File: config.mk
export PLATFORM = asap7
export DESIGN_NAME = systolic_feeder
export DESIGN_NICKNAME = d
export VERILOG_FILES = /design/src/rtl/systolic_pkg.sv /design/src/rtl/feeder_operand_bank.sv /design/src/rtl/systolic_feeder.sv
export SDC_FILE = /design/constraint.sdc
export NUM_CORES = 1
export LEC_CHECK = 0
export BUFFER_PORTS_ARGS = -buffer_cell BUFx2_ASAP7_75t_R
export CORE_MARGIN = 0.5
export CORE_UTILIZATION = 56
export CORNER = TC
export CTS_BUF_LIST = BUFx8_ASAP7_75t_R
export DETAILED_ROUTE_END_ITERATION = 16
export GPL_TIMING_DRIVEN = 0
export PLACE_DENSITY = 0.89
export SLEW_MARGIN = 40
export SYNTH_ARGS = -nofsm -noshare
export SYNTH_HDL_FRONTEND = slang
export SYNTH_SLANG_ARGS = --single-unit
File: constraint.sdc
# times in ps, capacitances in fF
create_clock -name clk_i -period 310 [get_ports clk_i]
set_input_delay 15.5 -clock clk_i [delete_from_list [all_inputs] [get_ports clk_i]]
set_output_delay 15.5 -clock clk_i [all_outputs]
set_load 2 [all_outputs]
File: src/rtl/systolic_pkg.sv
// systolic_pkg: shared sizing helpers, state encoding and element slicing for the systolic feeder
package systolic_pkg;
   typedef enum logic [1:0] {IDLE, FEED, HOLD} state_t;
   function automatic int max_dim(int bus_w, int data_w);
      return bus_w / data_w;
   endfunction
   function automatic int feed_cycles(int md);
      return 3 * md - 2;
   endfunction
   function automatic int cnt_w(int md);
      return (feed_cycles(md) > 1) ? $clog2(feed_cycles(md)) : 1;
   endfunction
   function automatic int addr_w(int md);
      return (md > 1) ? $clog2(md) : 1;
   endfunction
   function automatic int elem_lsb(int k, int data_w);
      return k * data_w;
   endfunction
   localparam int MAX_DIM     = max_dim(64, 32);
   localparam int CNT_W       = cnt_w(MAX_DIM);
   localparam int FEED_CYCLES = feed_cycles(MAX_DIM);
endpackage

File: src/rtl/feeder_operand_bank.sv
// feeder_operand_bank: A-row and B-column buffers with skewed per-slot combinational read
module feeder_operand_bank
   import systolic_pkg::*;
#(
   parameter  int DATA_WIDTH = 32,
   parameter  int BUS_WIDTH  = 64,
   localparam int MD         = max_dim(BUS_WIDTH, DATA_WIDTH),
   localparam int AW         = addr_w(MD),
   localparam int CW         = cnt_w(MD)
) (
   input  logic                     clk_i,
   input  logic                     rst_ni,
   input  logic                     we_i,
   input  logic                     sel_i,
   input  logic [AW-1:0]            addr_i,
   input  logic [BUS_WIDTH-1:0]     data_i,
   input  logic [CW-1:0]            idx_i,
   output logic [MD*DATA_WIDTH-1:0] left_o,
   output logic [MD*DATA_WIDTH-1:0] up_o
);
   logic [BUS_WIDTH-1:0] a_q [MD];
   logic [BUS_WIDTH-1:0] b_q [MD];

   always_ff @(posedge clk_i or negedge rst_ni) begin
      if (!rst_ni) begin
         a_q <= '{default: '0};
         b_q <= '{default: '0};
      end else if (we_i) begin
         if (sel_i) b_q[addr_i] <= data_i;
         else       a_q[addr_i] <= data_i;
      end
   end

   // slot k carries element idx-k of its word; anything outside the word is zero padding
   always_comb begin
      left_o = '0;
      up_o   = '0;
      for (int k = 0; k < MD; k++) begin
         if (int'(idx_i) >= k && int'(idx_i) - k < MD) begin
            left_o[elem_lsb(k, DATA_WIDTH) +: DATA_WIDTH] = a_q[k][elem_lsb(int'(idx_i) - k, DATA_WIDTH) +: DATA_WIDTH];
            up_o[elem_lsb(k, DATA_WIDTH) +: DATA_WIDTH]   = b_q[k][elem_lsb(int'(idx_i) - k, DATA_WIDTH) +: DATA_WIDTH];
         end
      end
   end
endmodule

File: src/rtl/systolic_feeder.sv
// systolic_feeder: buffers A/B operands and drives skewed edges into a PE array until results are acked
module systolic_feeder
   import systolic_pkg::*;
#(
   parameter  int DATA_WIDTH = 32,
   parameter  int BUS_WIDTH  = 64,
   localparam int MD         = max_dim(BUS_WIDTH, DATA_WIDTH),
   localparam int AW         = addr_w(MD),
   localparam int CW         = cnt_w(MD),
   localparam int FC         = feed_cycles(MD)
) (
   input  logic                     clk_i,
   input  logic                     rst_ni,
   input  logic                     wr_en_i,
   input  logic                     wr_sel_i,
   input  logic [AW-1:0]            wr_addr_i,
   input  logic [BUS_WIDTH-1:0]     wr_data_i,
   output logic                     wr_ready_o,
   input  logic                     start_i,
   input  logic                     mode_i,
   input  logic                     res_ack_i,
   output logic [MD*DATA_WIDTH-1:0] left_o,
   output logic [MD*DATA_WIDTH-1:0] up_o,
   output logic                     start_bit_o,
   output logic                     mode_bit_o,
   output logic                     busy_o,
   output logic                     done_o
);
   state_t                  state;
   logic [CW-1:0]           cnt;
   logic [CW-1:0]           rd_idx;
   logic [MD*DATA_WIDTH-1:0] left_n, up_n;

   assign wr_ready_o = (state == IDLE) && !start_i;
   assign busy_o     = state != IDLE;
   // outputs are registered, so read one step ahead of the counter
   assign rd_idx     = (state == IDLE) ? '0 : cnt + 1'b1;

   feeder_operand_bank #(.DATA_WIDTH(DATA_WIDTH), .BUS_WIDTH(BUS_WIDTH)) u_bank (
      .clk_i  (clk_i),
      .rst_ni (rst_ni),
      .we_i   (wr_en_i && wr_ready_o),
      .sel_i  (wr_sel_i),
      .addr_i (wr_addr_i),
      .data_i (wr_data_i),
      .idx_i  (rd_idx),
      .left_o (left_n),
      .up_o   (up_n)
   );

   always_ff @(posedge clk_i or negedge rst_ni) begin
      if (!rst_ni) begin
         state       <= IDLE;
         cnt         <= '0;
         left_o      <= '0;
         up_o        <= '0;
         start_bit_o <= 1'b0;
         mode_bit_o  <= 1'b0;
         done_o      <= 1'b0;
      end else begin
         case (state)
            IDLE: if (start_i) begin
               state       <= FEED;
               cnt         <= '0;
               start_bit_o <= 1'b1;
               mode_bit_o  <= mode_i;
               left_o      <= left_n;
               up_o        <= up_n;
            end
            FEED: if (cnt == CW'(FC - 1)) begin
               state  <= HOLD;
               done_o <= 1'b1;
               left_o <= '0;
               up_o   <= '0;
            end else begin
               cnt    <= cnt + 1'b1;
               left_o <= left_n;
               up_o   <= up_n;
            end
            HOLD: begin
               done_o <= 1'b0;
               if (res_ack_i) begin
                  state       <= IDLE;
                  start_bit_o <= 1'b0;
                  mode_bit_o  <= 1'b0;
               end
            end
            default: state <= IDLE;
         endcase
      end
   end
endmodule

==> summary.md, run 1 <==
| Metric | Value |
|---|---|
| Area growth syn-to-layout | `26.83%` |
| Net Sw Power | `around 3 mW` |
| First-pass GRT wire length | `approximately 10000 µm` |
| All-layer global routing usage | `0.1629` |
| Worst-Margin Slew | `145.6 ps` |
| Leakage power | `228.3 nW` |
| Area occupied by multi-input gates | `about 93 µm²` |
| Crit-path slowest cell | `DFFASRHQNx1` |
| Routability cong. | `0.5971` |
| Final Critical Period | `308.7 ps` |
| Remaining antenna violation count after routing | `0` |
| RSZ-0062 raised after global routing | `false` |
| DR WL M4 | `1240 µm` |
| Maxcap violations | `0` |
| M3 WL | `3520 µm` |
| Cts bufs inserted | `between 40 and 50` |
| Placed Cells | `~2300` |
| Simple-gate area share of the yosys netlist | `0.1363` |
| Routed len/inst | `2.566 µm` |
| Post-Syn Area | `roughly 260 µm²` |
| Via density | `between 7 and 8` |
| Adder-cell share of the synthesized area | `0` |
| Crit path launch type | `flip-flop` |
| Max clock buf depth | `3` |
| Status | `completed` |
| I/O Pins | `205` |
| FF-to-FF setup slack | `1 ps` |
| Latest clock arrival within the worst-skew pair | `87 ps` |
| Yosys warns | `1` |
| Post-synthesis compound-gate area fraction | `0.2174` |
| Design area | `332.9 µm²` |
| Sequential cell area fraction in the yosys report | `0.5647` |
| Fill count | `1962` |
| Site Rows | `80` |
| # setup viols final | `0` |
| Initial DRC count | `about 550` |
| Worst path required time | `371 ps` |
| Die height | `about 23 µm` |
| Ant. Diodes | `0` |
| Crit path DAT | `370 ps` |
| Clk_skew | `6.147 ps` |
| Area leader, netlist | `DFFASRHQNx1` |
| Reg2reg end | `left_o[27]$_DFFE_PN0P_` |
| Synth Flop Type | `DFFASRHQNx1` |
| P per Cell Area | `roughly 24000 nW/µm²` |
| Layout Cells excl Fill | `~2700` |
| Most common cell in the synthesized netlist | `DFFASRHQNx1` |
| Maximum vdd drop | `9.041 mV` |
| Reg-to-Reg Start | `state[1]$_DFFE_PN0P_` |
| Die X | `about 23 µm` |
| Reg clk slew, reported paths | `16 ps` |
| Drt first pass iters | `6` |
| Cells after Synth | `1579` |
| Final HPWL DP | `~4600 µm` |
| Ratio of cells with drive above 1 in the final layout | `0.3809` |
| Async set-reset flop share out of synthesis | `1.000` |
| Pint | `5.076 mW` |
| Die area | `513.0 µm²` |
| Drc violations | `0` |
| Crit path max-delay family | `buffers and inverters` |
| Final period utilization | `0.9960` |
| Vias in the first global route | `18247` |
| Crit. Startpoint | `state[1]$_DFFE_PN0P_` |
| WL M2 | `around 1900 µm` |
| CP endpoint kind | `flip-flop` |
| Port Buffer Count | `204` |
| Setup crit end | `left_o[27]$_DFFE_PN0P_` |
| Cell depth of the worst setup path | `7` |
| CP max stage delay | `62 ps` |
| Switching Share | `0.3706` |
| Xor and xnor area share after synthesis | `0` |
| Clock Sinks | `391` |
| Syn avg cell area | `0.1662 µm²` |
| CTS H-tree lvls | `2` |
| Sequential share of power | `0.386` |
| Synth Register Bits | `391` |
| NumNets Final | `between 2000 and 3000` |
| Slew HR | `0.5450` |
| Area after DPL | `a little over 300 µm²` |
| Largest cells by area after synthesis | `DFFASRHQNx1 56%, AO21x2 8.7%, NOR2x1 8.6%` |
| Worst-path fanout max | `10` |
| CTS Root Cell | `BUFx8` |
| CP cell instances | `BUFx6f > AND2x4 > INVx2 > NAND2x1 > BUFx2 > AO21x1 > OAI22x1` |
| Comb pwr share | `0.477` |
| Reg area | `148.2 µm²` |
| CTS tree | `built` |
| Worst hold path type | `in -> reg` |
| Library cells used by synthesis | `27` |
| Post-Route WL | `roughly 6900 µm` |
| Commonest cells in the netlist | `391 x DFFASRHQNx1, 257 x NOR2x1, 224 x AO21x2` |
| Critical path class | `reg -> reg` |
| Hold Violations, Final | `0` |
| Max Transition Viols Final | `0` |
| Initial Utilization | `0.5626` |
| Total number of vias | `approximately 20000` |
| R2R depth | `7` |
| Main combinational cell family by area after synthesis | `compound AO/OA/AOI/OAI gates` |
| Largest net degree at the start of global routing | `66` |
| Crit path buf inv count | `3` |
| Max Fclk | `3239 MHz` |
| Hold Path Origin | `mode_i` |
| Top-area cell type share of the netlist area | `0.5647` |
| Core ar. | `466.6 µm²` |
| Clk pwr share | `0.137` |
| Grt ovf | `0` |
## layout by cell type (no fill, tap or decap), types with 28 or more instances in the layout
master,synthesis,layout
BUFx8,0,53
AND3x1,65,65
AND2x2,67,67
AO21x1,163,163
DFFASRHQNx1,391,391
BUFx2,52,521
AO21x2,224,224
NOR2x1,257,257
OAI22x1,127,127
BUFx12f,28,28
INVx1,140,160
TIEHIx1,1,391
BUFx3,26,29
## power groups by stage
stage | logic, mW | registers, mW | clock network [mW]
2_1_floorplan | 2.88 | 3.04 | 0
3_3_place_gp | 3.51 | 3.13 | 0
3_5_place_dp | 3.57 | 3.13 | 0
4_1_cts | 3.78 | 3.10 | 1.10
5_1_grt | 3.97 | 3.15 | 1.15
6_report | 3.85 | 3.11 | 1.10
## per-stage QoR
step	total power, mW	setup WS [ps]	hold slack, ps	utilization	setup TNS (ps)
final	8.065	1.255	3.868	0.7135	0
after global placement	6.636	-417.6	46.13	0.6410	-152933
after CTS	7.980	9.993	2.031	0.7119	0
after floorplan	5.915	44.82	-5.663	-	0
after global routing	8.272	0.9192	1.599	0.7135	0
after detailed placement	6.702	8.469	41.24	0.6478	0
## cell families after synthesis
kind of cell / count (synthesis)
flops: 391
other cells: 1
simple gates: 399
buf+inv: 262
compound gates: 526
## state kept, by name (all words and copies together) (netlist names)
name and cells:
left_o 64, u_bank.a_q 128, up_o 64, done_o 1, cnt 2, u_bank.b_q 128
state 2, start_bit_o 1, mode_bit_o 1
## timing repair
item,CTS,global route
gates resized for setup,1,1
gates cloned,0,0
setup buffers,2,0
endpoints found under the setup margin,1,1
hold buffers,267,1
hold endpoints to repair,414,4
## tightest hold or removal path, cell delays in order
cell,delay (ps)
BUFx2,15
BUFx2,17
BUFx2,17
AO22x1,19
AO22x1,21
## final cells by class
class,count,share of cell area
Tap cell,160,0.01402
Timing Repair Buffer,483,0.1154
Buffer,121,0.04577
Clock buffer,52,0.02733
Sequential cell,391,0.4453
Tie cell,391,0.05138
Inverter,141,0.01857
Multi-Input combinational cell,925,0.2789
Clock inverter,24,0.003460
## worst min-delay path by stage
stage	end	cells after the start
3_3_place_gp	u_bank.b_q[113]$_DFFE_PN0P_	2
2_1_floorplan	cnt[0]$_DFFE_PN0P_	0
5_1_grt	mode_bit_o$_DFFE_PN0P_	5
4_1_cts	mode_bit_o$_DFFE_PN0P_	5
3_5_place_dp	up_o[33]$_DFFE_PN0P_	2
6_report	mode_bit_o$_DFFE_PN0P_	5
## metal layers
layer | global-route usage | share of wire
M2 | 0.3746 | 0.28
M3 | 0.3427 | 0.51
M4 | 0.05071 | 0.18
M5 | 0.03512 | 0.034
M6 | 0 | 0.00029
M7 | 0 | 0
(Power assumes the default switching activity.)
==> run 2: changes to the inputs <==
CELL_PAD_IN_SITES_DETAIL_PLACEMENT = 1   (was not set)
CELL_PAD_IN_SITES_GLOBAL_PLACEMENT = 2   (was not set)
CORE_UTILIZATION = 42   (was 56)
PLACE_DENSITY = 0.94   (was 0.89)
SYNTH_HIERARCHICAL = 1   (was not set)
SYNTH_MINIMUM_KEEP_SIZE = 0   (was not set)
==> run 2 against run 1 <==
Against the previous run: synthesized area grew 2.5%; setup slack worse by 0.30 ps; cell count is 7.1% higher; maximum frequency about the same; sequential power decreased by 7.1%; total power down 2.0%; hold slack gained 4.6 ps; synthesized cell count grew 10%; combinational power is 5% lower; critical endpoint is now left_o[51]$_DFFE_PN0P_; register-to-register slack about the same.
==> summary.md, run 2 <==
| Metric | Value |
|---|---|
| Synth Register Bits | `391 (unchanged)` |
| Worst hold path type | `in -> reg (unchanged)` |
| Worst path required time | `377 ps (was 371 ps)` |
| Total number of vias | `21358 (was 19762)` |
| Die area | `692.5 µm² (was 513.0 µm²)` |
| Site Rows | `93 (was 80)` |
| Net Sw Power | `2.844 mW (was 2.989 mW)` |
| Max clock buf depth | `3 (unchanged)` |
| Most frequent cells in the layout | `467 x BUFx2, 391 x DFFASRHQNx1, 391 x TIEHIx1, 337 x INVx1, 133 x AO21x1 (was 521 x BUFx2, 391 x DFFASRHQNx1, 391 x TIEHIx1, 257 x NOR2x1, 224 x AO21x2)` |
| Final Critical Period | `309.0 ps (was 308.7 ps)` |
| Maxcap violations | `0 (unchanged)` |
| Library cells used by synthesis | `26 (was 27)` |
| Largest registers | `u_bank/a_q: 128 flops, u_bank/b_q: 128 flops (was u_bank.a_q: 128 flops, u_bank.b_q: 128 flops)` |
| Reg clk slew, reported paths | `16 ps (about the same)` |
| Syn avg cell area | `0.1543 µm² (was 0.1662 µm²)` |
| Crit path buf inv count | `4 (was 3)` |
| Via density | `7.416 (was 7.352)` |
| Core ar. | `634.6 µm² (was 466.6 µm²)` |
| CP endpoint kind | `flip-flop (unchanged)` |
| Post-Route WL | `8210 µm (was 6897 µm)` |
| Commonest non-fill, non-tap cell in the layout | `BUFx2 (unchanged)` |
| Comb pwr share | `0.464 (was 0.477)` |
| Post-Syn Area | `269.2 µm² (was 262.5 µm²)` |
| Async set-reset flop share out of synthesis | `1.000 (unchanged)` |
| CTS tree | `built (unchanged)` |
| Slew HR | `0.5136 (was 0.5450)` |
| Largest cells by area after synthesis | `DFFASRHQNx1 55%, INVx1 5.4%, AO22x2 5.3% (was DFFASRHQNx1 56%, AO21x2 8.7%, NOR2x1 8.6%)` |
| Ant. Diodes | `0 (unchanged)` |
| CTS Root Cell | `BUFx8 (unchanged)` |
| Largest net degree at the start of global routing | `61 (was 66)` |
| Cts bufs inserted | `48 (was 45)` |
| Reg-to-Reg Start | `cnt[0]$_DFFE_PN0P_ (was state[1]$_DFFE_PN0P_)` |
| Area growth syn-to-layout | `27.47% (was 26.83%)` |
| CP dominant cell by count | `BUFx6f` |
| Initial DRC count | `549 (was 545)` |
| Max Fclk | `3236 MHz (was 3239 MHz)` |
| Clk pwr share | `0.170 (was 0.137)` |
| Commonest cells in the netlist | `391 x DFFASRHQNx1, 330 x INVx1, 133 x AO21x1 (was 391 x DFFASRHQNx1, 257 x NOR2x1, 224 x AO21x2)` |
| Cells after Synth | `1744 (was 1579)` |
| Max Transition Viols Final | `0 (unchanged)` |
| Top-area cell type share of the netlist area | `0.5507 (was 0.5647)` |
| Maximum vdd drop | `5.981 mV (was 9.041 mV)` |
| CTS H-tree lvls | `2 (unchanged)` |
| Final HPWL DP | `5638 µm (was 4640 µm)` |
| Crit. Startpoint | `cnt[0]$_DFFE_PN0P_ (was state[1]$_DFFE_PN0P_)` |
| Clock Sinks | `391 (unchanged)` |
| Crit path max-delay family | `buffers and inverters (unchanged)` |
| CP max stage delay | `61 ps (was 62 ps)` |
| Sequential share of power | `0.366 (was 0.386)` |
| Final period utilization | `0.9969 (was 0.9960)` |
| DR WL M4 | `1024 µm (was 1240 µm)` |
| Hold Path Origin | `wr_data_i[31] (was mode_i)` |
| Area leader, netlist | `DFFASRHQNx1 (unchanged)` |
| Grt ovf | `0 (unchanged)` |
| WL M2 | `2703 µm (was 1899 µm)` |
| All-layer global routing usage | `0.1405 (was 0.1629)` |
| Status | `completed (unchanged)` |
| Routability cong. | `0.5893 (was 0.5971)` |
| Vias in the first global route | `19736 (was 18247)` |
| Worst-Margin Slew | `155.6 ps (was 145.6 ps)` |
| Crit-path slowest cell | `DFFASRHQNx1 (unchanged)` |
| Initial Utilization | `0.4242 (was 0.5626)` |
| Critical path class | `reg -> reg (unchanged)` |
| Port Buffer Count | `204 (unchanged)` |
| Ratio of cells with drive above 1 in the final layout | `0.3646 (was 0.3809)` |
| Setup TNS | `0 ps (unchanged)` |
| Util after Layout | `0.5407 (was 0.7135)` |
| Remaining antenna violation count after routing | `0 (unchanged)` |
| Hold Violations, Final | `0 (unchanged)` |
| Worst-path fanout max | `10 (unchanged)` |
| RSZ-0062 raised after global routing | `true (was false)` |
| M3 WL | `4214 µm (was 3520 µm)` |
| Fill count | `4320 (was 1962)` |
| Switching Share | `0.3599 (was 0.3706)` |
| Drc violations | `0 (unchanged)` |
| Design area | `343.1 µm² (was 332.9 µm²)` |
| Yosys warns | `33 (was 1)` |
| Crit path DAT | `376 ps (was 370 ps)` |
| CP cell instances | `BUFx6f > XOR2x2 > AND2x2 > INVx1 > NAND2x1 > BUFx4f > BUFx6f > OAI22x1 > AO22x2 (was BUFx6f > AND2x4 > INVx2 > NAND2x1 > BUFx2 > AO21x1 > OAI22x1)` |
| Crit path launch type | `flip-flop (unchanged)` |
| Drt first pass iters | `6 (unchanged)` |
| Pint | `5.058 mW (was 5.076 mW)` |
| Synth Flop Type | `DFFASRHQNx1 (unchanged)` |
| First-pass GRT wire length | `11950 µm (was 10370 µm)` |
| Sequential cell area fraction in the yosys report | `0.5507 (was 0.5647)` |
| # setup viols final | `0 (unchanged)` |
| Most common cell in the synthesized netlist | `DFFASRHQNx1 (unchanged)` |
| Min Hold Slack | `8.485 ps (was 3.868 ps)` |
| Latest clock arrival within the worst-skew pair | `89 ps (was 87 ps)` |
| I/O Pins | `205 (unchanged)` |
| Area after DPL | `311.1 µm² (was 302.2 µm²)` |
| Die X | `26.32 µm (was 22.65 µm)` |
| Clk_skew | `6.652 ps (was 6.147 ps)` |
| NumNets Final | `2682 (was 2571)` |
| P per Cell Area | `23030 nW/µm² (was 24230 nW/µm²)` |
| Die height | `26.32 µm (was 22.65 µm)` |
| Routed len/inst | `2.851 µm (was 2.566 µm)` |
| Total Power | `7.902 mW (was 8.065 mW)` |
| Leakage power | `234.4 nW (was 228.3 nW)` |
==> run 2: cell types whose count changed in the layout (fill, tap and decap cells not counted), sizes merged, moves of 65 or more <==
cell,before,now
AND2,68,3
AO21,387,133
AO22,2,129
INV,165,346
NAND2,2,70
NOR2,257,66
OA21,3,130
OR3,2,67
OR4,0,65
==> run 2: per-layer routing <==
metal | part of all wire | vias to the layer above | GRT usage
M5 | 0.033 | 0 | 0.03312
M2 | 0.33 | 12147 | 0.3200
M7 | 0 | - | 0
M1 | - | 7232 | -
M3 | 0.51 | 1739 | 0.3025
M6 | 0 | 0 | 0
M4 | 0.12 | 240 | 0.03028
==> run 2: cell families after synthesis <==
| logic type | after synthesis | synth area share |
|---|---|---|
| compound gates | 525 | 0.2254 |
| buf+inv | 486 | 0.1058 |
| flops | 391 | 0.5507 |
| simple gates | 339 | 0.1172 |
| other cells | 2 | 0.0003250 |
| xor+xnor | 1 | 0.0005959 |
==> run 2: what timing repair did <==
action                                  4_1_cts  5_1_grt
resized for setup                            84       16
hold endpoints to repair                    453       38
endpoints found under the setup margin      364      356
setup buffers                                 1        4
cloned                                        1        0
hold buffers                                209        2
==> run 2: final timing paths <==
| kind | end | slack (ps) | cells after the start |
|---|---|---|---|
| max | left_o[51]$_DFFE_PN0P_ | 1 | 9 |
| max reg2reg | left_o[51]$_DFFE_PN0P_ | 1 | 9 |
| min | u_bank/b_q[31]$_DFFE_PN0P_ | 8 | 5 |
| max in group asynchronous | up_o[14]$_DFFE_PN0P_ | 65 | 8 |
| min in group asynchronous | start_bit_o$_DFFE_PN0P_ | 14 | 5 |
| min reg2reg | done_o$_DFFE_PN0P_ | 69 | 2 |
==> run 2: area by class of cell <==
type                    instances  area [µm²]  share of cell area
inverters                     330       14.43             0.04207
clock inverters                16      0.9623            0.002805
clock buffers                  71       12.42             0.03621
tie cells                     391       17.10             0.04985
multi-input cells             865       92.70              0.2702
repair buffers                428       33.96             0.09897
flip-flops and latches        391       148.2              0.4320
well taps                     233       6.794             0.01980
plain buffers                 155       16.50             0.04810
==> run 2: power groups by stage <==
stage / Sequential, mW / Combinational [mW] / Clock (mW)
2_1_floorplan: 2.86 / 2.70 / 0
3_3_place_gp: 2.92 / 3.37 / 0
3_5_place_dp: 2.92 / 3.42 / 0
4_1_cts: 2.89 / 3.61 / 1.34
5_1_grt: 2.92 / 3.80 / 1.39
6_report: 2.89 / 3.67 / 1.35
==> run 2: worst min-delay path, stage by stage <==
cell and delay (ps):
BUFx2 15, BUFx2 17, BUFx2 18, BUFx2 21
AO21x1 23
==> run 2: stage by stage <==
stage               setup slack (ps)  instances
detailed placement            -36.93       2577
CTS                          -0.5872       2874
global placement              -438.4       2570
finish                        0.9505       2880
floorplan                      8.715       2133
global route                  -3.768       2880
==> run 3: changes to the inputs <==
==> constraint.sdc (replaced) <==
# times in ps, capacitances in fF
create_clock -name clk_i -period 310 [get_ports clk_i]
set_input_delay 31 -clock clk_i [delete_from_list [all_inputs] [get_ports clk_i]]
set_output_delay 31 -clock clk_i [all_outputs]
set_load 2 [all_outputs]
==> run 3 against run 2 <==
Against the previous run: the flow now finishes with violations (setup timing); via count down 1.8%; register-to-register slack about the same; first-iteration DRC count down 7.8%; count of clock-buffer cells in the layout unchanged; core utilization down 0.72 points; critical path type unchanged.
==> summary.md, run 3 (synthesis gave the netlist of run 2 again) <==
| Metric | Value |
|---|---|
| Status | `finished, violations left (was completed)` |
| Failing checks | `setup timing` |
| Worst-Margin Slew | `143.0 ps (was 155.6 ps)` |
| Cts bufs inserted | `48 (unchanged)` |
| First-pass GRT wire length | `11690 µm (was 11950 µm)` |
| Max Transition Viols Final | `0 (unchanged)` |
| Worst hold path type | `in -> reg (unchanged)` |
| Worst-path fanout max | `10 (unchanged)` |
| Routability cong. | `0.5893 (unchanged)` |
| Hold Violations, Final | `0 (unchanged)` |
| Setup TNS | `-0.03697 ps (was 0 ps)` |
| Maxcap violations | `0 (unchanged)` |
| Final HPWL DP | `5638 µm (unchanged)` |
| Commonest non-fill, non-tap cell in the layout | `BUFx2 (unchanged)` |
| Slew HR | `0.5531 (was 0.5136)` |
| Ant. Diodes | `0 (unchanged)` |
| Largest net degree at the start of global routing | `61 (unchanged)` |
| M3 WL | `4056 µm (was 4214 µm)` |
| Initial Utilization | `0.4242 (unchanged)` |
| Latest clock arrival within the worst-skew pair | `89 ps (about the same)` |
| Post-Route WL | `8002 µm (was 8210 µm)` |
| Max Fclk | `3225 MHz (was 3236 MHz)` |
| Top Layer Used | `M5 (unchanged)` |
| CP endpoint kind | `flip-flop (unchanged)` |
| Fill count | `4257 (was 4320)` |
| Total number of vias | `20979 (was 21358)` |
| Via density | `7.458 (was 7.416)` |
| Port Buffer Count | `204 (unchanged)` |
| CTS H-tree lvls | `2 (unchanged)` |
| Final Critical Period | `310.0 ps (was 309.0 ps)` |
| CTS Root Cell | `BUFx8 (unchanged)` |
| I/O Pins | `205 (unchanged)` |
| Final period utilization | `1.000 (was 0.9969)` |
| Die area | `692.5 µm² (unchanged)` |
| Design area | `338.5 µm² (was 343.1 µm²)` |
| Min setup slack post-route | `-0.03697 ps (was 0.9505 ps)` |
| Reg clk slew, reported paths | `16 ps (about the same)` |
| DP Worst Slack | `-36.93 ps (unchanged)` |
| Drt first pass iters | `4 (was 6)` |
| Die height | `26.32 µm (unchanged)` |
| Core ar. | `634.6 µm² (unchanged)` |
| Most frequent cells in the layout | `400 x BUFx2, 391 x DFFASRHQNx1, 391 x TIEHIx1, 337 x INVx1, 133 x AO21x1 (was 467 x BUFx2, 391 x DFFASRHQNx1, 391 x TIEHIx1, 337 x INVx1, 133 x AO21x1)` |
| NumNets Final | `2615 (was 2682)` |
| Maximum vdd drop | `5.964 mV (was 5.981 mV)` |
| Largest registers | `u_bank/a_q: 128 flops, u_bank/b_q: 128 flops (unchanged)` |
| Clock Sinks | `391 (unchanged)` |
| Ratio of cells with drive above 1 in the final layout | `0.3481 (was 0.3646)` |
| Area after DPL | `311.1 µm² (unchanged)` |
| DR WL M4 | `947 µm (was 1024 µm)` |
| Worst path required time | `377 ps (about the same)` |
| Remaining antenna violation count after routing | `0 (unchanged)` |
| Routed len/inst | `2.845 µm (was 2.851 µm)` |
| All-layer global routing usage | `0.1371 (was 0.1405)` |
| FF-to-FF setup slack | `-0.04 ps (was 1 ps)` |
| Min Hold Slack | `5.382 ps (was 8.485 ps)` |
| RSZ-0062 raised after global routing | `true (unchanged)` |
| Max clock buf depth | `3 (unchanged)` |
| Die X | `26.32 µm (unchanged)` |
| Critical path class | `reg -> reg (unchanged)` |
| Initial DRC count | `506 (was 549)` |
| Clk_skew | `6.354 ps (was 6.652 ps)` |
| # setup viols final | `1 (was 0)` |
| Grt ovf | `0 (unchanged)` |
| Total Power | `7.869 mW (was 7.902 mW)` |
| Crit path launch type | `flip-flop (unchanged)` |
| Site Rows | `93 (unchanged)` |
| WL M2 | `2742 µm (was 2703 µm)` |
| P per Cell Area | `23240 nW/µm² (was 23030 nW/µm²)` |
| Leakage power | `230.6 nW (was 234.4 nW)` |
| Drc violations | `0 (unchanged)` |
| CTS tree | `built (unchanged)` |
| Vias in the first global route | `19361 (was 19736)` |
| Area growth syn-to-layout | `25.77% (was 27.47%)` |
| Crit path DAT | `377 ps (was 376 ps)` |
[run 3: through the flow]
step	utilization	std cells
after floorplan	-	2133
after global placement	0.4852	2570
after detailed placement	0.4902	2577
after CTS	0.5315	2807
after global routing	0.5335	2813
final	0.5335	2813
[run 3: layer usage]
metal | up-vias | GRT usage
M1 | 7098 | -
M5 | 0 | 0.03306
M3 | 1670 | 0.2894
M4 | 240 | 0.03183
M6 | 0 | 0
M7 | - | 0
M2 | 11971 | 0.3166
[run 3: cell type report]
class / count / area (µm²) / area share
Clock inverter: 16 / 0.9623 / 0.002842
Multi-Input combinational cell: 865 / 92.70 / 0.2738
Tie cell: 391 / 17.10 / 0.05052
Sequential cell: 391 / 148.2 / 0.4378
Buffer: 155 / 16.62 / 0.04910
Inverter: 330 / 14.43 / 0.04264
Clock buffer: 71 / 12.42 / 0.03669
Tap cell: 233 / 6.794 / 0.02007
Timing Repair Buffer: 361 / 29.28 / 0.08648
[run 3: where the power goes]
part | internal [mW] | switching [mW] | leakage, nW | total, mW
sequential | 2.47 | 0.422 | 66.7 | 2.89
clock | 0.783 | 0.558 | 17.8 | 1.34
combinational | 1.79 | 1.85 | 146 | 3.64
[run 3: critical path, stage by stage, from the launching register on]
cell and delay (ps):
DFFASRHQNx1 76, XOR2x2 37, AND2x2 19, INVx1 17, NAND2x1 13, BUFx4f 30, BUFx6f 35, OAI22x1 23
AO22x2 29
[run 3: path summary, 6_finish.rpt]
path	startpoint	end	depth (start not counted)
max in group asynchronous	rst_ni	up_o[14]$_DFFE_PN0P_	7
max	cnt[1]$_DFFE_PN0P_	left_o[51]$_DFFE_PN0P_	8
min reg2reg	done_o$_DFFE_PN0P_	done_o$_DFFE_PN0P_	2
max reg2reg	cnt[1]$_DFFE_PN0P_	left_o[51]$_DFFE_PN0P_	8
min in group asynchronous	rst_ni	left_o[26]$_DFFE_PN0P_	5
min	wr_data_i[19]	u_bank/a_q[19]$_DFFE_PN0P_	4
[run 3: what timing repair did]
action,4_1_cts,5_1_grt
gates cloned,1,0
resized for setup,84,18
hold endpoints to repair,320,1
endpoints found under the setup margin,364,357
setup buffers,1,3
hold buffers,142,1
